===== config.mk =====
export PLATFORM = ihp-sg13g2
export DESIGN_NAME = fetch_run_ctrl
export DESIGN_NICKNAME = d
export VERILOG_FILES = /design/src/rtl/fetch_run_ctrl_pkg.sv /design/src/rtl/fetch_run_ctrl_btn_edge.sv /design/src/rtl/fetch_run_ctrl.sv
export SDC_FILE = /design/constraint.sdc
export NUM_CORES = 1
export LEC_CHECK = 0
export BUFFER_PORTS_ARGS = -buffer_cell sg13g2_buf_4
export CAP_MARGIN = 0
export CORE_MARGIN = 30
export CORE_UTILIZATION = 49
export CTS_CLUSTER_SIZE = 6
export DETAILED_ROUTE_END_ITERATION = 10
export GPL_TIMING_DRIVEN = 1
export PLACE_DENSITY = 0.77
export RECOVER_POWER = 50
export SKIP_CTS_REPAIR_TIMING = 1
export SYNTH_ARGS = -nofsm -noshare
export SYNTH_HDL_FRONTEND = slang
export SYNTH_SLANG_ARGS = --single-unit

===== constraint.sdc =====
create_clock -name clk_i -period 1.3 [get_ports clk_i]
set_clock_uncertainty 0.15 [all_clocks]
set_input_delay 0.065 -clock clk_i [delete_from_list [all_inputs] [get_ports clk_i]]
set_output_delay 0.065 -clock clk_i [all_outputs]
set_load 0.03 [all_outputs]

===== src/rtl/fetch_run_ctrl_pkg.sv =====
// Shared definitions for the fetch run/step scheduler: CPU mode codes seen by IFetch,
// scheduler state encoding and the syscall opcode.
package fetch_run_ctrl_pkg;

  localparam logic [3:0]  MODE_IDLE     = 4'd0;
  localparam logic [3:0]  MODE_RUN      = 4'd5;
  localparam logic [3:0]  MODE_CLEAR    = 4'd6;
  localparam logic [31:0] SYSCALL_INSTR = 32'h0000_000C;

  typedef enum logic [2:0] {
    ST_IDLE  = 3'd0,
    ST_PROG  = 3'd1,
    ST_CLEAR = 3'd2,
    ST_RUN   = 3'd3,
    ST_STEP  = 3'd4,
    ST_HALT  = 3'd5
  } run_state_e;

  // IFetch advances the PC in RUN and STEP and zeroes it in CLEAR.
  function automatic logic [3:0] mode_of(run_state_e s);
    case (s)
      ST_CLEAR:        return MODE_CLEAR;
      ST_RUN, ST_STEP: return MODE_RUN;
      default:         return MODE_IDLE;
    endcase
  endfunction

endpackage


===== src/rtl/fetch_run_ctrl_btn_edge.sv =====
// Raw board button to one-cycle press pulse: 2-flop synchronizer, level debounce,
// registered rising-edge detect. Press-to-pulse latency is 2 + DEBOUNCE_CYCLES + 1 cycles.
module fetch_run_ctrl_btn_edge #(
  parameter logic [15:0] DEBOUNCE_CYCLES = 16'd50000
) (
  input  logic clk,
  input  logic rst_n,
  input  logic btn,
  output logic pulse
);

  logic [1:0]  sync_q;
  logic [15:0] cnt_q;
  logic        level_q;
  logic        level_d_q;

  // cnt_q counts consecutive cycles the synchronized input disagrees with the accepted level.
  always_ff @(posedge clk or negedge rst_n) begin
    if (!rst_n) begin
      sync_q    <= '0;
      cnt_q     <= '0;
      level_q   <= 1'b0;
      level_d_q <= 1'b0;
      pulse     <= 1'b0;
    end else begin
      sync_q <= {sync_q[0], btn};
      if (sync_q[1] == level_q) begin
        cnt_q <= '0;
      end else if (({1'b0, cnt_q} + 17'd1) >= {1'b0, DEBOUNCE_CYCLES}) begin
        level_q <= sync_q[1];
        cnt_q   <= '0;
      end else begin
        cnt_q <= cnt_q + 16'd1;
      end
      level_d_q <= level_q;
      pulse     <= level_q & ~level_d_q;
    end
  end

endmodule


===== src/rtl/fetch_run_ctrl.sv =====
// Run/step scheduler for the fetch stage: turns board buttons, UART programming status,
// breakpoint and syscall detection into the CPU mode driven to IFetch.
module fetch_run_ctrl
  import fetch_run_ctrl_pkg::*;
#(
  parameter logic [15:0] DEBOUNCE_CYCLES = 16'd50000,
  parameter logic [3:0]  CLEAR_CYCLES    = 4'd2
) (
  input  logic        clk_i,
  input  logic        rst_n_i,
  input  logic        start_i,
  input  logic        step_i,
  input  logic        halt_i,
  input  logic        upg_rst_i,
  input  logic        upg_done_i,
  input  logic [31:0] pc_i,
  input  logic [31:0] instruction_i,
  input  logic        bp_en_i,
  input  logic [13:0] bp_addr_i,
  output logic [3:0]  mode_o,
  output logic        upg_mode_o,
  output logic        running_o,
  output logic [2:0]  state_o,
  output logic [31:0] cycle_cnt_o
);

  logic start_p, step_p, halt_p;

  fetch_run_ctrl_btn_edge #(.DEBOUNCE_CYCLES(DEBOUNCE_CYCLES)) u_start (
    .clk(clk_i), .rst_n(rst_n_i), .btn(start_i), .pulse(start_p));
  fetch_run_ctrl_btn_edge #(.DEBOUNCE_CYCLES(DEBOUNCE_CYCLES)) u_step (
    .clk(clk_i), .rst_n(rst_n_i), .btn(step_i), .pulse(step_p));
  fetch_run_ctrl_btn_edge #(.DEBOUNCE_CYCLES(DEBOUNCE_CYCLES)) u_halt (
    .clk(clk_i), .rst_n(rst_n_i), .btn(halt_i), .pulse(halt_p));

  run_state_e  state_q, state_d;
  logic [3:0]  clr_cnt_q;
  logic        go_run_q;
  logic        skip_bp_q;
  logic [31:0] cycle_cnt_q;
  logic        clr_done;
  logic        enter_clear;
  logic        bp_hit;
  logic        syscall_hit;
  logic        pc_hi_unused;

  // Breakpoints cover the 14-bit instruction memory; upper PC bits play no part.
  assign pc_hi_unused = ^pc_i[31:14];

  assign upg_mode_o  = ~upg_rst_i & ~upg_done_i;
  assign clr_done    = ({1'b0, clr_cnt_q} + 5'd1) >= {1'b0, CLEAR_CYCLES};
  assign bp_hit      = bp_en_i & (pc_i[13:0] == bp_addr_i) & ~skip_bp_q;
  assign syscall_hit = (instruction_i == SYSCALL_INSTR);
  assign enter_clear = (state_d == ST_CLEAR) && (state_q != ST_CLEAR);

  always_comb begin
    state_d = state_q;
    if (upg_mode_o) begin
      state_d = ST_PROG;
    end else begin
      case (state_q)
        ST_IDLE:  if (start_p) state_d = ST_CLEAR;
        ST_PROG:  state_d = ST_CLEAR;
        ST_CLEAR: if (clr_done) state_d = go_run_q ? ST_RUN : ST_HALT;
        ST_RUN:   if (halt_p || syscall_hit || bp_hit) state_d = ST_HALT;
        ST_HALT: begin
          if (start_p)     state_d = ST_RUN;
          else if (step_p) state_d = ST_STEP;
        end
        ST_STEP:  state_d = ST_HALT;
        default:  state_d = ST_IDLE;
      endcase
    end
  end

  always_ff @(posedge clk_i or negedge rst_n_i) begin
    if (!rst_n_i) begin
      state_q     <= ST_IDLE;
      clr_cnt_q   <= '0;
      go_run_q    <= 1'b0;
      skip_bp_q   <= 1'b0;
      cycle_cnt_q <= '0;
    end else begin
      state_q <= state_d;

      if (enter_clear)             clr_cnt_q <= '0;
      else if (state_q == ST_CLEAR) clr_cnt_q <= clr_cnt_q + 4'd1;

      // A button start runs after the clear; a clear following programming parks in HALT.
      if (state_q == ST_IDLE && state_d == ST_CLEAR)      go_run_q <= 1'b1;
      else if (state_q == ST_PROG && state_d == ST_CLEAR) go_run_q <= 1'b0;

      // Any entry into RUN masks the breakpoint compare for exactly its first cycle.
      skip_bp_q <= (state_d == ST_RUN) && (state_q != ST_RUN);

      if (enter_clear)
        cycle_cnt_q <= '0;
      else if (mode_o == MODE_RUN && cycle_cnt_q != 32'hFFFF_FFFF)
        cycle_cnt_q <= cycle_cnt_q + 32'd1;
    end
  end

  assign mode_o      = mode_of(state_q);
  assign running_o   = (state_q == ST_RUN);
  assign state_o     = state_q;
  assign cycle_cnt_o = cycle_cnt_q;

endmodule


# Yosys cells after proc, flatten, opt, wreduce, memory -nomap -nowiden
# Index checks and enable logic that the tools add are counted.
# classes
reduce_logical	15
n_mux	21
addsub	9
n_bitwise	15
eq_ne	16
magnitude_cmp	4
# ops
operator	count
16-bit two-way mux	6
32-bit two-way mux	2
16-bit by 1-bit adder with 17-bit output, second input constant	3
17-bit by 16-bit greater-or-equal comparator with 1-bit output, second input constant	3
16-bit by 1-bit adder with 16-bit output, second input constant	3
32-bit by 1-bit adder with 32-bit output, second input constant	1
32-bit by 4-bit == test with 1-bit output, second input constant	1
32-bit != test, second input constant	1
3-bit two-way mux	7
3-bit case mux with 6 select lines	1
14-bit == test	1
3-bit by 2-bit == test with 1-bit output, second input constant	4
1-bit inverter	9
4-bit two-way mux	2
1-bit bitwise AND	6
3-bit == test, second input constant	2
3-bit by 2-bit != test with 1-bit output, second input constant	2
3-bit case mux with 2 select lines	1
2-bit AND reduction	3
2-bit nonzero test	3
4-bit by 1-bit adder with 5-bit output, second input constant	1
5-bit by 2-bit greater-or-equal comparator with 1-bit output, second input constant	1
1-bit logical AND	5
4-bit by 1-bit adder with 4-bit output, second input constant	1
other kinds (7)	11
# word_totals
out_inout_bits	41
wordCells	100
reg_bits	104

# Logic depth before layout (Yosys ltp)
# Gate-level depths: netlist (run 1).
# depth
word_depth	11
depth_mapped	9

# Modules after synthesis
# From an unflattened synthesis (run 1), not the netlist that was laid out.
# unflattened
hier_cells	615
hier_area_um2	10260.2
# by_module_without_submodules
mod	instances	area_each_um2	cells_per_inst	seq_area_each_um2
fetch_run_ctrl_btn_edge	3	1830.7	100	1028.8
fetch_run_ctrl	1	4768.2	315	2008.5

# Worst setup path after synthesis (run 1)
# No wires, ideal clock.
# synth_timing
kind	reg2reg
start	reg state_q[0] (netlist: state_o[0])
end	reg cycle_cnt_q[12] (netlist: cycle_cnt_o[12])
n_path_buf	3
period_less_slack_ns	1.525
t_arrival_ns	1.254
stages_incl_launch_ff	10
setup_slack_ns	-0.225
required_time_ns	1.028
setup_time_ns	0.122
cell_sequence	dfrbpq_1 buf_8 nand3b_1 o21ai_1 buf_2 and2_1 buf_4 nand4_1 xor2_1 nor2_1
# synth_rtl
item	line_no	text
from (decl)	fetch_run_ctrl.sv:36	run_state_e state_q, state_d;
from (signal assigned)	fetch_run_ctrl.sv:84	state_q <= state_d;
3-bit by 2-bit == test with 1-bit output / 3-bit == test (equally long branches)	fetch_run_ctrl_pkg.sv:21	case (s)
2-bit OR reduction	fetch_run_ctrl_pkg.sv:21	
3-bit case mux with 2 select lines *	fetch_run_ctrl_pkg.sv:21	
via mode_o[0]	fetch_run_ctrl.sv:20	output logic [3:0] mode_o,
4-bit by 3-bit == test with 1-bit output *	fetch_run_ctrl.sv:98	else if (mode_o == MODE_RUN && cycle_cnt_q != 32'hFFFF_FFFF)
1-bit logical AND *	fetch_run_ctrl.sv:98	
2-bit nonzero test (no line) *	n/a	
to (signal assigned)	fetch_run_ctrl.sv:99	cycle_cnt_q <= cycle_cnt_q + 32'd1;
to (decl)	fetch_run_ctrl.sv:40	logic [31:0] cycle_cnt_q;
# Mark *: on every way through the listed nets, which the timed path passes. The rest lies on a longest branch.
# A chain may end at the register's enable or synchronous reset.

# Worst setup path after layout (run 1)
# layout_timing
start	reg cycle_cnt_q[13] (netlist: cycle_cnt_o[13])
end	reg cycle_cnt_q[4] (netlist: cycle_cnt_o[4])
# layout_via
elab_chain_len	3
# layout_lines
item	line_no
32-bit != test	fetch_run_ctrl.sv:98
1-bit logical AND	fetch_run_ctrl.sv:98
2-bit nonzero test (no line)	n/a
# No other way between the ends.

==> metrics list, run 1 <==
- The flow ran to the end, but the final reports show violations.
- Violations in the final reports: max-fanout violations, negative setup slack
- Portion of netlist area occupied by mux cells: 0.5789%
- Bufs and invs on worst path: 4
- Among all stages on the critical path, the largest delay is contributed by and4_2.
* Final Instance Count excl. Fillers: 799
- Hold Vio Cnt, Final: 0
- The worst setup path is captured at a register.
- Including well taps, the total number of placed cells is 733.
* Reg-to-Reg End: cycle_cnt_o[4]$_DFFE_PN0P_
* Aggregate negative setup slack: -3.549 ns
- Worst reg2reg setup slack: -0.17 ns
- R2R depth: 10
- Share of synthesized cell area in and, or, nand and nor gates: 24.78%
- Critical path class: register to register
- Via Count: 4,454
- Syn Area/Cell: 18.01 um^2
- RR Startpoint: cycle_cnt_o[13]$_DFFE_PN0P_
- Register clock-pin slew on the reported worst setup and hold paths: 0.04 ns
- Die area: 39,410 um^2
- CP Depth: 10
* Final antenna-violating net count: 0
* Total power after layout: 8.784 mW
* Number of buffers added by the clock tree synthesis step: 17
- In the synthesized netlist, the number of instances is 522.
- After synthesis, the largest family of logic cells by area is simple AND/OR/NAND/NOR gates.
- Leakage power summed over all cells: 464.3 nW
- Setup violations remaining at the end of the flow were counted as 50.
- #FFs+latches synth: 104
- Counting every sink on the clock net gives 104.
- Of the total synthesized cell area, the portion taken by XOR and XNOR cells is 13.28%.
- CTS root buf: buf_4
- HPWL after DPL: 15,270 um
- Timing would allow up to 681.4 MHz.
* Sequential cell area fraction in the yosys report: 54.19%
* Top cell types by occurrence after synthesis: dfrbpq_1 (104), nor2_1 (84), xor2_1 (50)
- On the critical path the largest part of the delay comes from simple AND/OR/NAND/NOR gates.
* Cell taking the most area after synthesis: dfrbpq_1
- Top-level I/O count: 127
* Total of buffers placed on input and output ports: 107
- The number of max-slew violations in the final report came to 0.
- Entering global routing, the biggest net connects 17 pins.
* Wire length of the first global-routing pass: 28,560 um
- The worst hold path passes through 0 cells.
- The tool flagged a number of max-cap violations equal to 0.
- Maximum resistive drop on vdd: 8474 uV
* Placeable core area: 18,810 um^2
- In the final layout, the share of cells above drive strength 1 is 32.42%.
- For the worst-skew pair, the clock arrives at the later sink with an insertion delay of 0.35 ns.
- In the routed design, unresolved DRC markers number 0.
* Routed wire length: 19,740 um
- No sink is reached through more buffers than the 2 on the longest clock path.
- The initial utilization of the core area, before any placement, comes to 49.98%.
- In the final design database the tool counted 872 nets.
* Number of H-tree levels: 4
* Starting DRC count in detailed routing: 293
- Global routing used 6.315% of the available tracks.
- For this run, the slowest stage of the critical path takes 0.22 ns.
* Largest fanout of any net on the critical path: 6
- Commonest register cell after synthesis: dfrbpq_1
- After detailed routing, the number of vias per cell comes to 5.574.
- Final Cycle Share: 112.9%
* Final RePlAce weighted congestion: 0.6236
- TritonCTS built the clock tree.
- Global routing finished with a remaining overflow of 0.
- Unique masters post-synth: 36
- The routed design could run at a clock period as short as 1.468 ns.
* Total iterations of the first detailed-routing run: 4
- Layout overhead on the synthesized area: 39.06%
- Die Span Y: 198.5 um
- Data on the critical path arrives at its endpoint at 1.55 ns.
* Normalized max-slew margin: 90.22%
- For this design the ratio of total power to cell area is 671.9 nW/um^2.
- During tapcell insertion the tool placed 0 well taps.
- Kind of path behind the tightest hold check: register to register
* Number of rows created at floorplan: 36
* Yosys Warn Count: 1
- At the pin with the least slew margin, the transition time is 0.2451 ns.
* Kind of start point of the critical path: register
* Per-cell routed wire length: 24.71 um
* Crit path setup slack, layout: -0.1676 ns
- Synthesized-area fraction occupied by ao, oa, aoi and oai cells: 3.338%
- CP Capture Point: cycle_cnt_o[4]$_DFFE_PN0P_
- CP startpoint: cycle_cnt_o[13]$_DFFE_PN0P_
- Mapped cell area: 9402 um^2
- The repair_antennas step left the layout with diodes totalling 0.
- Number of global-route vias before repair: 4,409
- Setup repair after global routing could not meet its margin everywhere.
- Synthesis produced a netlist with a net count of 608.
- At the worst endpoint, the required time is 1.38 ns.
* Yosys top cell area share: 54.19%
- Biggest area contributors in the synthesized netlist: dfrbpq_1 (54%), xor2_1 (7.7%), nor2_1 (6.5%), xnor2_1 (5.6%), nand4_1 (3.0%)
- The number of antenna violations at the first check in global routing is 0.
- Traced cell by cell, the critical path runs through and4_1, and4_2, buf_8, buf_1, buf_1, nand3_1, buf_4, nand4_1, xor2_1, nor2_1.
- The die is 198.5 um wide.
* Critical path's most frequent cell: buf_1
- Number of max-fanout violations in the final report: 1
- Most frequent cell after synthesis: dfrbpq_1
[where the power goes]
group          internal (mW)  switching (mW)
registers               4.74          0.0941
logic                   1.04            1.10
clock network           1.01           0.804
total                   6.79            2.00
[registers in the layout, indices dropped and copies added, names as in the netlist]
signal / cells
u_start.level_d_q: 1
cycle_cnt_o: 32
u_step.level_d_q: 1
u_halt.pulse: 1
u_start.level_q: 1
clr_cnt_q: 4
u_halt.level_d_q: 1
u_step.sync_q: 2
skip_bp_q: 1
u_start.pulse: 1
u_halt.cnt_q: 16
u_step.pulse: 1
go_run_q: 1
u_step.cnt_q: 16
u_step.level_q: 1
u_start.cnt_q: 16
state_o: 3
u_halt.level_q: 1
u_halt.sync_q: 2
u_start.sync_q: 2
[worst min-delay path by stage]
stage / startpoint / to / slack [ns]
2_1_floorplan: halt_i / u_halt.sync_q[0]$_DFF_PN0_ / -0.05
4_1_cts: step_i / u_step.sync_q[0]$_DFF_PN0_ / -0.36
5_1_grt: u_step.sync_q[0]$_DFF_PN0_ / u_step.sync_q[1]$_DFF_PN0_ / 0.04
3_3_place_gp: step_i / u_step.sync_q[0]$_DFF_PN0_ / 0.007
6_report: u_step.sync_q[0]$_DFF_PN0_ / u_step.sync_q[1]$_DFF_PN0_ / 0.05
3_5_place_dp: halt_i / u_halt.sync_q[0]$_DFF_PN0_ / 0.008
[stage by stage]
step	setup WS [ns]	instance area (um^2)	util, %	hold slack, ns
global route	-0.2346	13070	69.50	0.04079
detailed placement	-0.1596	11840	62.95	0.007926
finish	-0.1676	13070	69.50	0.04605
floorplan	-0.1451	9506	-	-0.05277
CTS	-0.1666	12330	65.54	-0.3634
global placement	-0.07576	11840	62.95	0.007404
[worst register-to-register path, stage delays in order, from the launching register on]
cell and delay, ns:
dfrbpq_2 0.19, and4_1 0.16, and4_2 0.22, buf_8 0.09
buf_1 0.07, buf_1 0.08, nand3_1 0.07, buf_4 0.10
nand4_1 0.05, xor2_1 0.12, nor2_1 0.04
[per-layer routing]
layer	global-route usage [%]	vias to the layer above	wire length, um
Metal1	-	2384	-
Metal4	0.05607	2	257
Metal3	10.32	66	8786
Metal5	0	-	1
Metal2	15.42	2002	10700
[cell families after synthesis]
group / count (synthesis)
DFF: 104
xor gates and xnor gates: 86
muxes: 3
buffers and inverters: 41
other: 1
AOI/OAI and AO/OA: 33
and+or+nand+nor: 254
[cells in the final DEF, fill, tap and decap left out, types with 5 or more instances in the layout]
cell type	synthesis	final
nand3_1	27	27
nand2_1	29	19
nor2b_1	14	11
dlygate4sd3_1	0	8
buf_8	3	32
nor4_2	3	5
buf_1	8	129
xor2_1	50	50
and2_1	13	11
nor2_1	84	52
nor4_1	12	10
xnor2_1	36	36
o21ai_1	12	12
nor3_1	9	7
nor2_2	2	34
and4_1	9	7
nand4_1	26	26
inv_1	16	24
dfrbpq_1	104	68
and3_1	8	7
buf_2	12	11
buf_4	2	110
dfrbpq_2	0	36
a21oi_1	17	14
nand2_2	1	11
[final cells by class]
type / count / area (um^2)
Multi-Input combinational cell: 376 / 4169
Timing Repair Buffer: 270 / 3164
Clock buffer: 24 / 442.7
Sequential cell: 104 / 5160
Tie cell: 1 / 7.258
Fill cell: 841 / 5737
Inverter: 16 / 87.09
Clock inverter: 8 / 43.55
Power figures use the tool's default switching activity.
==> run 2: changes to the inputs <==
--- a/config.mk
+++ b/config.mk
@@ -8,11 +8,12 @@
 export BUFFER_PORTS_ARGS = -buffer_cell sg13g2_buf_4
 export CAP_MARGIN = 0
 export CORE_MARGIN = 30
-export CORE_UTILIZATION = 49
+export CORE_UTILIZATION = 50
+export CTS_BUF_LIST = sg13g2_buf_4 sg13g2_buf_8
 export CTS_CLUSTER_SIZE = 6
 export DETAILED_ROUTE_END_ITERATION = 10
 export GPL_TIMING_DRIVEN = 1
-export PLACE_DENSITY = 0.77
+export PLACE_DENSITY = 0.79
 export RECOVER_POWER = 50
 export SKIP_CTS_REPAIR_TIMING = 1
 export SYNTH_ARGS = -nofsm -noshare
==> run 2 against run 1 <==
Utilization is 0.12 points lower. Critical path depth shrank 1. Global-route usage grew 0.12 points. Setup slack improved by 0.0093 ns. Flip-flop and latch count stayed put. Non-clock buffer count is the same. Sequential power about the same. Count of clock-buffer cells in the layout fell by 7. Combinational power shrank 4%. Largest cell class unchanged. Critical path type unchanged. The run still ends with max-fanout violations, negative setup slack unresolved.
==> metrics list, run 2 (synthesis results as in run 1) <==
- The sequential cells in the finished layout cover a total of 5162 um^2.
- Width of the die: 197.1 um
* Commonest non-fill, non-tap cells in the layout: buf_1 (124), buf_4 (109), dfrbpq_1 (67), nor2_1 (59), xor2_1 (50)
- Placeable core area: 18,620 um^2
- Clock tree synthesis found a total of 104 sinks.
- During placement, the flow inserted port buffers numbering 107.
- Layout overhead on the synthesized area: 37.38%
- The initialized floorplan defines 36 standard-cell rows.
* Maximum number of pins on one net before global-route repair: 17
- In this run, CTS created clock tree buffers numbering 17.
* Antenna violations before repair: 0
* Multi-input combinational cell area: 4151 um^2
- The clock passes through at most 2 buffers.
- Dividing the detail-routed via count by the number of cells gives 5.531.
- Headroom to the max-slew limit came out at 90.82%.
- CTS tree: built
* Share of layout cells above drive strength 1: 31.20%
- Number of max-fanout violations in the final report: 1
- The via count of the first global-routing pass came to 4,431.
- Final Cycle Share: 112.2%
- The number of max-slew violations in the final report is 0.
- The pre-antenna-repair detailed-routing pass consisted of 6 iterations.
- After layout, the minimum clock period comes to 1.458 ns.
- Summed over all layers, the routed wires come to 19,450 um.
- In this run the worst hold path is classified as input port to register.
- The tree is rooted in a buf_4.
- The checks that failed: max-fanout violations, negative setup slack.
* Unrepaired setup endpoints after global routing: yes
- Final count of negative-setup-slack endpoints: 38
* Number of flip-flops under the largest register name: 32
- After detailed routing, the average wire length per cell comes to 24.37 um.
- Hold Vio Cnt, Final: 0
* Crit path setup slack, layout: -0.1584 ns
- The die covers 38,860 um^2.
- Kind of start point of the critical path: register
* Leakage power summed over all cells: 460.1 nW
- Aggregate negative setup slack: -3.441 ns
* Transition time at the pin with the least slew margin: 0.2302 ns
- WP data required: 1.37 ns
- Max-cap violations in this run came to 0.
- Count of unresolved DRC violations after routing: 0
- Final RePlAce weighted congestion: 0.6150
- The first global-routing pass estimated 28,990 um of wire.
* Run status: finished with violations
* Fillers: 822
- Starting DRC count in detailed routing: 201
- Most common cell after layout, fill and taps aside: buf_1
* Final global-route overflow total: 0
- After legalization and detailed placement, the total HPWL measured 15,410 um.
- Clock latency on the worst-skew pair: 0.34 ns
- In this run the vertical extent of the chip is 197.1 um.
* Power per unit of standard cell area: 668.1 nW/um^2
- Total power after layout: 8.630 mW
* Tap cells: 0
- Critical path class: register to register
* Nets: 872
- The detail route stage leaves a number of antenna-violating nets equal to 0.
- Top-level I/O count: 127
* Antenna diode count: 0
- For this run, the top clock speed supported by timing is 685.7 MHz.
- Number of H-tree levels: 4
- For this configuration, the core starts out at a cell density of 50.51%.
- STA puts the critical path data arrival time at 1.52 ns.
- Largest fanout of any net on the critical path: 8
* Via Count: 4,414
* Category of the worst setup path capture point: register
- Global routing consumed, over all layers together, 6.431% of the routing resources.
- Register clock-pin slew on the reported worst setup and hold paths: 0.04 ns
- Maximum resistive drop on vdd: 4892 uV
-- run 2: changes by cell type in the layout (fill, tap and decap cells not counted), moves of 4 or more --
| cell | before | now |
|---|---|---|
| buf_1 | 129 | 124 |
| buf_2 | 11 | 17 |
| buf_8 | 32 | 27 |
| inv_1 | 24 | 29 |
| nand2_1 | 19 | 23 |
| nand2_2 | 11 | 7 |
| nor2_1 | 52 | 59 |
| nor2_2 | 34 | 27 |
-- run 2: area by class of cell --
type                            instances  area share (%)
Inverter                               16          0.6883
Clock inverter                         14          0.5900
Clock buffer                           17           3.034
Multi-Input combinational cell        376           32.14
Timing Repair Buffer                  270           23.53
Sequential cell                       104           39.96
Tie cell                                1         0.05619
-- run 2: worst paths after layout --
path / start / end / slack, ns / depth (start not counted)
worst max register to register: state_o[1]$_DFF_PN0_ / cycle_cnt_o[13]$_DFFE_PN0P_ / -0.16 / 9
min in group asynchronous: rst_n_i / cycle_cnt_o[7]$_DFFE_PN0P_ / 0.41 / 3
worst min register to register: u_step.sync_q[0]$_DFF_PN0_ / u_step.sync_q[1]$_DFF_PN0_ / 0.04 / 0
worst max-delay path: state_o[1]$_DFF_PN0_ / cycle_cnt_o[13]$_DFFE_PN0P_ / -0.16 / 9
worst min-delay path: instruction_i[3] / state_o[2]$_DFF_PN0_ / 0.01 / 6
max in group asynchronous: rst_n_i / cycle_cnt_o[18]$_DFFE_PN0P_ / 0.21 / 4
-- run 2: critical path, stage by stage, from the launching register on --
cell	delay, ns
dfrbpq_2	0.19
nand2b_1	0.10
o21ai_1	0.12
buf_2	0.15
buf_1	0.10
and2_2	0.13
buf_8	0.09
nand4_1	0.10
xor2_1	0.13
nor2_1	0.07
-- run 2: metrics by stage --
step	util [%]	instances	area, um^2	worst slack [ns]	hold slack, ns
finish	69.39	798	12920	-0.1584	0.01322
global route	69.39	798	12920	-0.2610	0.04862
CTS	66.04	763	12290	-0.2062	-0.3595
detailed placement	63.53	732	11830	-0.1331	0.007269
global placement	63.53	732	11830	-0.09706	0.007202
floorplan	-	522	9506	-0.1451	-0.05277
-- run 2: routing by layer --
metal   routed length (um)  vias to the layer above  global-route usage [%]
Metal5                   5                        -                       0
Metal4                 440                        2                       0
Metal2               10850                     1945                   16.40
Metal3                8149                       87                   10.02
Metal1                   -                     2380                       -
-- run 2: report_power, final --
group,internal [mW],switching (mW)
Combinational,0.959,1.10
Sequential,4.74,0.0999
Clock,0.963,0.770
==> run 3: changes to the inputs <==
--- a/config.mk
+++ b/config.mk
@@ -8,7 +8,7 @@
 export BUFFER_PORTS_ARGS = -buffer_cell sg13g2_buf_4
 export CAP_MARGIN = 0
 export CORE_MARGIN = 30
-export CORE_UTILIZATION = 50
+export CORE_UTILIZATION = 51
 export CTS_BUF_LIST = sg13g2_buf_4 sg13g2_buf_8
 export CTS_CLUSTER_SIZE = 6
 export DETAILED_ROUTE_END_ITERATION = 10
@@ -18,4 +18,5 @@
 export SKIP_CTS_REPAIR_TIMING = 1
 export SYNTH_ARGS = -nofsm -noshare
 export SYNTH_HDL_FRONTEND = slang
+export SYNTH_HIERARCHICAL = 1
 export SYNTH_SLANG_ARGS = --single-unit
==> run 3 against run 2 <==
The flow still finishes with violations (max-fanout violations, negative setup slack). Sequential share of layout area is 2.1 points lower. Sequential power is essentially flat. Cell count increased by 11%. Hold slack gained 0.023 ns. Utilization fell by 0.70 points. Combinational power is 11% lower. Via count is 20% higher. Critical path type unchanged.
==> metrics list, run 3 <==
- Leaving out fill and tap cells, the most frequent cells in the layout are buf_1 (110), buf_4 (99), dfrbpq_1 (76), inv_1 (57), and2_1 (55).
* Cell count after synthesis: 615
- Arrival time at the worst endpoint: 1.40 ns
* Antenna violations before repair: 0
- Die area: 40,740 um^2
- In this run the remaining antenna-violating nets after routing total 0.
- Summed over all instances, the cell type with the most area after synthesis is dfrbpq_1.
- Total Routing Usage GR: 7.087%
* Starting utilization of the core area: 51.81%
- Number of global-route vias before repair: 5,135
* Mapped cell area: 10,260 um^2
- During synthesis, Yosys emitted a total of 6 warnings.
- The tool flagged a number of max-cap violations equal to 0.
- Routed wire length: 22,400 um
- The signal on the critical path passes through and4_1, nand3_1, buf_2, or4_1, or3_1, a21oi_2.
- The first routing iteration left 215 violations.
- CTS root buf: buf_8
* Largest fanout of any net on the critical path: 6
* Final global-route overflow total: 0
- Wire length of the first global-routing pass: 34,370 um
- After synthesis, the most frequently instantiated cells are dfrbpq_1 (104), and2_1 (58), nand2_1 (44).
- Via density per instance: 5.992
- Averaged over all synthesized cells, the footprint is 16.68 um^2.
* CP max-delay cell: or4_1
- Static timing analysis puts the maximum clock frequency at 693.8 MHz.
* Transition time at the pin with the least slew margin: 0.2968 ns
* Total power after layout: 8.439 mW
- WP data required: 1.26 ns
- Kind of path behind the tightest hold check: input port to register
* Via Count: 5,291
* Total of buffers placed on input and output ports: 107
- Leakage power summed over all cells: 493.3 nW
- Die Span Y: 201.8 um
* HPWL after DPL: 17,850 um
- Sequential cell area fraction in the yosys report: 49.66%
- Final RePlAce weighted congestion: 0.6222
- The total area inside the core boundary comes to 19,800 um^2.
- For this run, the slowest stage of the critical path takes 0.27 ns.
- Final count of negative-setup-slack endpoints: 30
- Number of H-tree levels: 4
- Antenna diode count: 0
- Across the VDD grid, the largest voltage drop is 12,460 uV.
- Power per unit of standard cell area: 620.4 nW/um^2
- The register with the most flip-flops in the layout has 32 of them.
- Per-cell routed wire length: 25.37 um
- Worst-case clock buffer depth: 2
* Hold Vio Cnt, Final: 0
- Category of the worst setup path capture point: register
- In this run, distinct cell masters in the synthesized netlist total 33.
- Most common cell after layout, fill and taps aside: buf_1
- CTS sink cnt: 104
- Share of layout cells above drive strength 1: 25.14%
* Layout overhead on the synthesized area: 32.57%
- Clock latency on the worst-skew pair: 0.23 ns
- Entering global routing, the biggest net connects 17 pins.
- Commonest register cell after synthesis: dfrbpq_1
- The final reports fail on max-fanout violations, negative setup slack.
- The number of clock buffers added by TritonCTS is 17.
- Run status: finished with violations
* Total placed instance area: 12,750 um^2
- Crit path setup slack, layout: -0.1414 ns
* CTS tree: built
- Unrepaired setup endpoints after global routing: yes
- Number of rows created at floorplan: 37
- The flow inserted 0 tap cells.
- By instance count, the leading cell after synthesis is dfrbpq_1.
- Biggest area contributors in the synthesized netlist: dfrbpq_1 (50%), xnor2_1 (5.4%), and2_1 (5.1%), mux2_1 (4.1%), nand4_1 (3.2%)
* Top-level I/O count: 127
* Final Cycle Share: 110.9%
- Measured against its own limit, the worst slew margin works out to 88.16%.
- After routing the design area is 13,600 um^2.
- Register clock-pin slew on the reported worst setup and hold paths: 0.03 ns
- Total iterations of the first detailed-routing run: 5
- Final period demand of the worst path: 1.441 ns
- Width of the die: 201.8 um
- Counting every net in the synthesized netlist gives 701.
- Number of max-fanout violations in the final report: 1
- #FFs+latches synth: 104
* Count of unresolved DRC violations after routing: 0
- Critical path class: register to register
- Nets: 956
* Yosys top cell area share: 49.66%
- Aggregate negative setup slack: -2.386 ns
* Kind of start point of the critical path: register
* Slew Limit Fails: 0
-- run 3: logic make-up (layout without fill, tap and decap cells) --
logic type,count (synthesis),after routing,synth area share [%]
AND/OR/NAND/NOR,312,312,28.54
flip-flops,104,104,49.66
buffers and inverters,65,333,4.492
AO/OA/AOI/OAI,56,56,5.533
XOR/XNOR,54,54,7.639
multiplexers,23,23,4.067
other,1,1,0.07074
-- run 3: metrics by stage --
stage	util [%]	worst slack (ns)	hold WS [ns]	instances
final	68.69	-0.1414	0.03653	883
after detailed placement	64.39	-0.1305	0.007371	832
after global placement	64.39	-0.09214	0.007254	832
after global routing	68.69	-0.2270	0.04054	883
after CTS	66.83	-0.1488	-0.2506	864
after floorplan	-	-0.1922	-0.05277	615
-- run 3: layer usage --
metal | part of all wire, % | vias to the layer above | track usage, % | wire, um
Metal5 | 0.031 | - | 0 | 7
Metal4 | 2.9 | 2 | 0 | 647
Metal3 | 45 | 147 | 11.48 | 10140
Metal2 | 52 | 2398 | 17.51 | 11600
Metal1 | - | 2744 | - | -
-- run 3: layout make-up --
type,count,area [um^2]
multi-input combinational,445,4886
fill,888,6202
clock buffer,17,401.0
sequential,104,5146
timing repair buffer,258,2841
clock inverter,15,81.65
tie,1,7.258
inverter,43,239.5
-- run 3: worst paths after layout --
check / to / from / depth (start not counted) / slack, ns
worst max-delay path: cycle_cnt_o[25]$_DFFE_PN0P_ / cycle_cnt_o[19]$_DFFE_PN0P_ / 6 / -0.14
worst min-delay path: go_run_q$_DFFE_PN0P_ / upg_rst_i / 4 / 0.04
worst max register to register: cycle_cnt_o[25]$_DFFE_PN0P_ / cycle_cnt_o[19]$_DFFE_PN0P_ / 6 / -0.14
worst min register to register: u_start/sync_q[1]$_DFF_PN0_ / u_start/sync_q[0]$_DFF_PN0_ / 0 / 0.04
max in group asynchronous: u_start/pulse$_DFF_PN0_ / rst_n_i / 4 / 0.13
min in group asynchronous: u_start/cnt_q[4]$_DFF_PN0_ / rst_n_i / 2 / 0.40
-- run 3: critical path, delay by kind of cell (launching register included) --
family	cells	cell delay, ns
simple gates	4	0.76
flops	1	0.18
buf+inv	1	0.15
compound gates	1	0.07
-- run 3: power breakdown --
group	internal, mW	switching [mW]
logic	0.843	0.988
registers	4.73	0.101
clock network	0.988	0.790
total	6.56	1.88
